**src/rtl/izh_neuron_array.sv**
```systemverilog
// Time-multiplexed Izhikevich neuron array: one shared fixed-point datapath
// steps every neuron once per tick, one neuron per clock.
module izh_neuron_array #(
   parameter int N        = 4,
   parameter int WIDTH    = 16,
   parameter int FRAC     = 7,
   parameter int DT_SHIFT = 0,
   parameter int K1       = 5,
   parameter int V_INIT   = -8320,
   parameter int A_INIT   = 3,
   parameter int B_INIT   = 26,
   parameter int C_INIT   = -8320,
   parameter int D_INIT   = 1024,
   parameter int TH_INIT  = 3840,
   localparam int SW      = (N > 1) ? $clog2(N) : 1
) (
   input  logic                      clk,
   input  logic                      reset_n,
   input  logic                      tick,
   input  logic [N*WIDTH-1:0]        current,
   input  logic                      cfg_we,
   input  logic [2:0]                cfg_addr,
   input  logic signed [WIDTH-1:0]   cfg_data,
   output logic                      busy,
   output logic                      step_done,
   output logic [N-1:0]              spikes,
   output logic                      overrun,
   input  logic [SW-1:0]             mon_sel,
   output logic signed [WIDTH-1:0]   mon_v,
   output logic signed [WIDTH-1:0]   mon_u
);

   localparam int IW = 2*WIDTH + 8;
   localparam logic signed [IW-1:0] K1_X   = IW'(K1);
   localparam logic signed [IW-1:0] FIVE_X = IW'(5);
   localparam logic signed [IW-1:0] C140_X = IW'(140) <<< FRAC;
   localparam logic signed [IW-1:0] MAX_X  = {{(IW-WIDTH+1){1'b0}}, {(WIDTH-1){1'b1}}};
   localparam logic signed [IW-1:0] MIN_X  = {{(IW-WIDTH+1){1'b1}}, {(WIDTH-1){1'b0}}};

   typedef enum logic [1:0] {S_IDLE, S_RUN, S_DONE} state_t;

   state_t                   state_reg;
   logic [SW-1:0]            idx_reg;
   logic                     busy_reg;
   logic                     step_done_reg;
   logic [N-1:0]             spikes_reg;
   logic                     overrun_reg;
   logic [N-1:0]             shadow_reg;
   logic [N-1:0]             shadow_next;
   logic [N*WIDTH-1:0]       cur_reg;

   logic signed [WIDTH-1:0]  v_mem [N];
   logic signed [WIDTH-1:0]  u_mem [N];
   logic signed [WIDTH-1:0]  cur_arr [N];

   logic signed [WIDTH-1:0]  a_reg, b_reg, c_reg, d_reg, th_reg;

   function automatic logic signed [WIDTH-1:0] sat(input logic signed [IW-1:0] x);
      if (x > MAX_X)
         return MAX_X[WIDTH-1:0];
      else if (x < MIN_X)
         return MIN_X[WIDTH-1:0];
      else
         return x[WIDTH-1:0];
   endfunction

   // Unpack the latched current bus so the datapath can index it by neuron.
   genvar gi;
   generate
      for (gi = 0; gi < N; gi++) begin : g_cur
         assign cur_arr[gi] = cur_reg[gi*WIDTH +: WIDTH];
      end
   endgenerate

   logic signed [IW-1:0]    v_x, u_x, i_x, a_x, b_x, d_x;
   logic signed [IW-1:0]    dv, bv, du;
   logic signed [WIDTH-1:0] v_new, u_new, u_spk, v_wr, u_wr;
   logic                    spike;

   always_comb begin
      v_x   = IW'(v_mem[idx_reg]);
      u_x   = IW'(u_mem[idx_reg]);
      i_x   = IW'(cur_arr[idx_reg]);
      a_x   = IW'(a_reg);
      b_x   = IW'(b_reg);
      d_x   = IW'(d_reg);
      dv    = ((K1_X * v_x * v_x) >>> (2*FRAC)) + (FIVE_X * v_x) + C140_X - u_x + i_x;
      v_new = sat(v_x + (dv >>> DT_SHIFT));
      bv    = (b_x * v_x) >>> FRAC;
      du    = (a_x * (bv - u_x)) >>> FRAC;
      u_new = sat(u_x + (du >>> DT_SHIFT));
      u_spk = sat(IW'(u_new) + d_x);
      spike = (v_new >= th_reg);
      v_wr  = spike ? c_reg : v_new;
      u_wr  = spike ? u_spk : u_new;
   end

   // Bits below idx were written earlier in this step; merge the current one.
   always_comb begin
      shadow_next          = shadow_reg;
      shadow_next[idx_reg] = spike;
   end

   always_ff @(posedge clk) begin
      if (!reset_n) begin
         state_reg     <= S_IDLE;
         idx_reg       <= '0;
         busy_reg      <= 1'b0;
         step_done_reg <= 1'b0;
         spikes_reg    <= '0;
         overrun_reg   <= 1'b0;
         shadow_reg    <= '0;
         cur_reg       <= '0;
         a_reg         <= WIDTH'(A_INIT);
         b_reg         <= WIDTH'(B_INIT);
         c_reg         <= WIDTH'(C_INIT);
         d_reg         <= WIDTH'(D_INIT);
         th_reg        <= WIDTH'(TH_INIT);
         for (int i = 0; i < N; i++) begin
            v_mem[i] <= WIDTH'(V_INIT);
            u_mem[i] <= '0;
         end
      end else begin
         step_done_reg <= 1'b0;
         if (cfg_we && !busy_reg) begin
            case (cfg_addr)
               3'd0:    a_reg  <= cfg_data;
               3'd1:    b_reg  <= cfg_data;
               3'd2:    c_reg  <= cfg_data;
               3'd3:    d_reg  <= cfg_data;
               3'd4:    th_reg <= cfg_data;
               default: ;
            endcase
         end
         case (state_reg)
            S_IDLE: begin
               if (tick) begin
                  cur_reg   <= current;
                  idx_reg   <= '0;
                  busy_reg  <= 1'b1;
                  state_reg <= S_RUN;
               end
            end
            S_RUN: begin
               v_mem[idx_reg] <= v_wr;
               u_mem[idx_reg] <= u_wr;
               shadow_reg     <= shadow_next;
               if (tick)
                  overrun_reg <= 1'b1;
               if (idx_reg == SW'(N-1)) begin
                  spikes_reg    <= shadow_next;
                  step_done_reg <= 1'b1;
                  state_reg     <= S_DONE;
               end else begin
                  idx_reg <= idx_reg + 1'b1;
               end
            end
            S_DONE: begin
               if (tick)
                  overrun_reg <= 1'b1;
               busy_reg  <= 1'b0;
               state_reg <= S_IDLE;
            end
            default: state_reg <= S_IDLE;
         endcase
      end
   end

   assign busy      = busy_reg;
   assign step_done = step_done_reg;
   assign spikes    = spikes_reg;
   assign overrun   = overrun_reg;
   assign mon_v     = v_mem[mon_sel];
   assign mon_u     = u_mem[mon_sel];

endmodule

```
**config.mk**
```make
export PLATFORM = asap7
export DESIGN_NAME = izh_neuron_array
export DESIGN_NICKNAME = d
export VERILOG_FILES = /design/src/rtl/izh_neuron_array.sv
export SDC_FILE = /design/constraint.sdc
export NUM_CORES = 2
export LEC_CHECK = 0
export ABC_AREA = 0
export BUFFER_PORTS_ARGS = -buffer_cell BUFx2_ASAP7_75t_R
export CAP_MARGIN = 20
export CORE_ASPECT_RATIO = 1.25
export CORE_UTILIZATION = 40
export CORNER = TC
export DETAILED_ROUTE_END_ITERATION = 10
export GPL_ROUTABILITY_DRIVEN = 0
export MAX_ROUTING_LAYER = M5
export SYNTH_ARGS = -nofsm -noshare
export SYNTH_HDL_FRONTEND = slang
export SYNTH_SLANG_ARGS = --single-unit
```
**constraint.sdc**
```tcl
# times in ps, capacitances in fF
create_clock -name clk -period 6020 [get_ports clk]
set_input_delay 602 -clock clk [delete_from_list [all_inputs] [get_ports clk]]
set_output_delay 602 -clock clk [all_outputs]
set_load 0.5 [all_outputs]
```
==> qor.yml <==
wl_m3_um: 11400
ff2ff_setup_slack_ps: 2761
grt_usage_pct: 13.9
crit_slowest_cell: "FAx1"
wl_m2_um: 6490
cts.repair.resized: 0
areaGrowthSynthToFinish_pct: 1.06
start_util_pct: 40.2
rsz0062_at_grt: "no"
final_hold_viol_count: 0
hold_path_end: "spikes[0]"
top_layer_used: "M5"
std_cell_rows: 188
ys.warnings.count: 1
postSynth.asyncResetShare_pct: 0
synth_top_area_share_pct: 22.5
fmax_ghz: 0.307
crit_path_start_kind: "flop"
fin_setup_tns_ps: 0
wl_m4_um: 1600
post_cts.repair.setup_buffers: 0
drv_slew: 36
final_antenna_net_count: 0
die_area_um2: 2260
max_slew_margin_pct: -4.86
grt_max_degree: 129
die_w_um: 42.7
syn_area_um2: 830
rr_endpoint: "u_mem[1][2]"
violations: "max-slew violations"
grt_pass1_vias: 55300
status: "complete, but fails checks"
vias_per_cell: 7.50
hold_depth: 1
avgSynthCellArea_um2: 0.112
path_max_fanout: 38
drc: 0
port_buffers: 127
finalCriticalPeriod_ps: 3259
multi_input_area_um2: 643
numCtsBuffers: 19
yosys.area.top_type: "FAx1"
hold_buffers: 0
placed_cells: 7646
final_nets: 8200
final_common_cell: "INVx1"
fin_crit_sh_pct: 54.1
endpoint_kind: "flop"
drive_above_1_share_pct: 31.5
drv_cap: 0
r2r_cells: 73
htreeDepth: 1
fin_cells: 7681
path_common_cell: "FAx1"
nFillCells: 10500
ys_seq_elements: 288
fp.coreArea_um2: 2060
max_stage_delay_ps: 145
cts-root-buf: "BUFx16f"
cts_sinks: 288
vias: 57600
clock_skew_ps: 9.60
hold_class: "reg2reg"
criticalPathCategory: "reg2reg"
dr.first_iter.drc_count: 1350
diodes: 0
grt_pass1_wl_um: 30700
drt-wirelength-per-cell_um: 2.62
regArea_um2: 84.0
final_cell_mix: "1,628 x INVx1, 914 x FAx1, 706 x NOR2x1, 440 x AND2x2, 439 x XNOR2x2"
cp.arrival_ps: 3333
grt_overflow: 0
ys_seq_area_share_pct: 10.1
clock_latency_ps: 82
finalSetupViolCount: 0
cts_tree: "done"
yosys-top-cells-area: "FAx1 22%, DFFHQNx1 10%, INVx1 8.6%"
clkTransAtPathRegs_ps: 16
synth.distinct_cells: 52
synth_ff_type: "DFFHQNx1"
die_h_um: 52.9
wl_um: 20100
cp.required_ps: 6094
ioPinCount: 128
syn_inst: 7386
first_pass_iters: 5
min_from: "shadow_reg[0]"
worst_pin_slew_ps: 336
hpwl_um: 16000
synth_nets: 8389
clockBufferDepth: 3
-- cell type report --
type	count	area share (%)
clock inverter	7	0.148
multi-input combinational	5057	76.7
timing repair buffer	199	1.93
tap	471	1.64
clock buffer	27	1.06
inverter	1632	8.52
sequential	288	10.0
-- worst max-delay path: cells and delay by family, from the launching register on --
kind	cells	cell delay, ps
adders and majority gates	20	1183
AOI/OAI and AO/OA	19	657
and+or+nand+nor	17	617
buffers and inverters	12	456
xor gates and xnor gates	5	237
DFF	1	48
-- cell usage after synthesis (12+ instances only) --
master / number
AND4x1: 46
AO22x1: 17
OA31x2: 13
AO21x1: 317
XNOR2x2: 439
AO32x2: 28
MAJx2: 205
NAND2x1: 411
AOI211x1: 20
INVx1: 1629
OR2x2: 239
OA21x2: 143
DFFHQNx1: 288
AO32x1: 32
OA211x2: 263
AND2x2: 440
NOR3x1: 12
OAI21x1: 64
AND3x1: 104
AOI22x1: 39
XOR2x2: 176
FAx1: 914
BUFx2: 389
AO211x2: 28
OR3x1: 129
NOR2x1: 706
OR4x1: 46
AO221x1: 25
AOI21x1: 50
OAI22x1: 55
AO31x2: 17
-- logic make-up after synthesis --
group,Yosys count,share of synthesized area [%]
compound gates,1143,16.3
xor+xnor,623,12.1
fa+ha+maj,1119,25.7
buf+inv,2041,12.4
flops,288,10.1
simple gates,2172,23.4
-- how the worst max path moves through the flow --
stage	end	depth (start not counted)	slack (ps)	start
floorplan	u_mem[1][12]	86	3227	flop
global placement	u_mem[1][2]	78	2828	flop
detailed placement	u_mem[1][2]	73	2794	flop
CTS	u_mem[1][0]	73	2788	flop
global route	u_mem[1][0]	78	2647	flop
finish	u_mem[1][2]	73	2761	flop
-- routing by layer --
layer	track usage (%)	vias to the layer above
M1	-	20400
M2	22.4	34000
M3	25.5	2873
M4	1.36	247
M5	1.99	0
M6	-	0
M7	-	-
-- per-stage QoR --
stage	instance area [um2]	setup WS, ps	hold WS (ps)	util (%)
2_1_floorplan	830	3227	50.5	-
3_3_place_gp	828	2828	52.0	40.1
3_5_place_dp	828	2794	52.0	40.1
4_1_cts	838	2788	52.1	40.6
5_1_grt	839	2647	53.1	40.6
6_report	839	2761	51.6	40.6
Power is left out: the tool's default activity adds up to more than one toggle a clock period on the data nets, which glitch-free logic cannot reach.
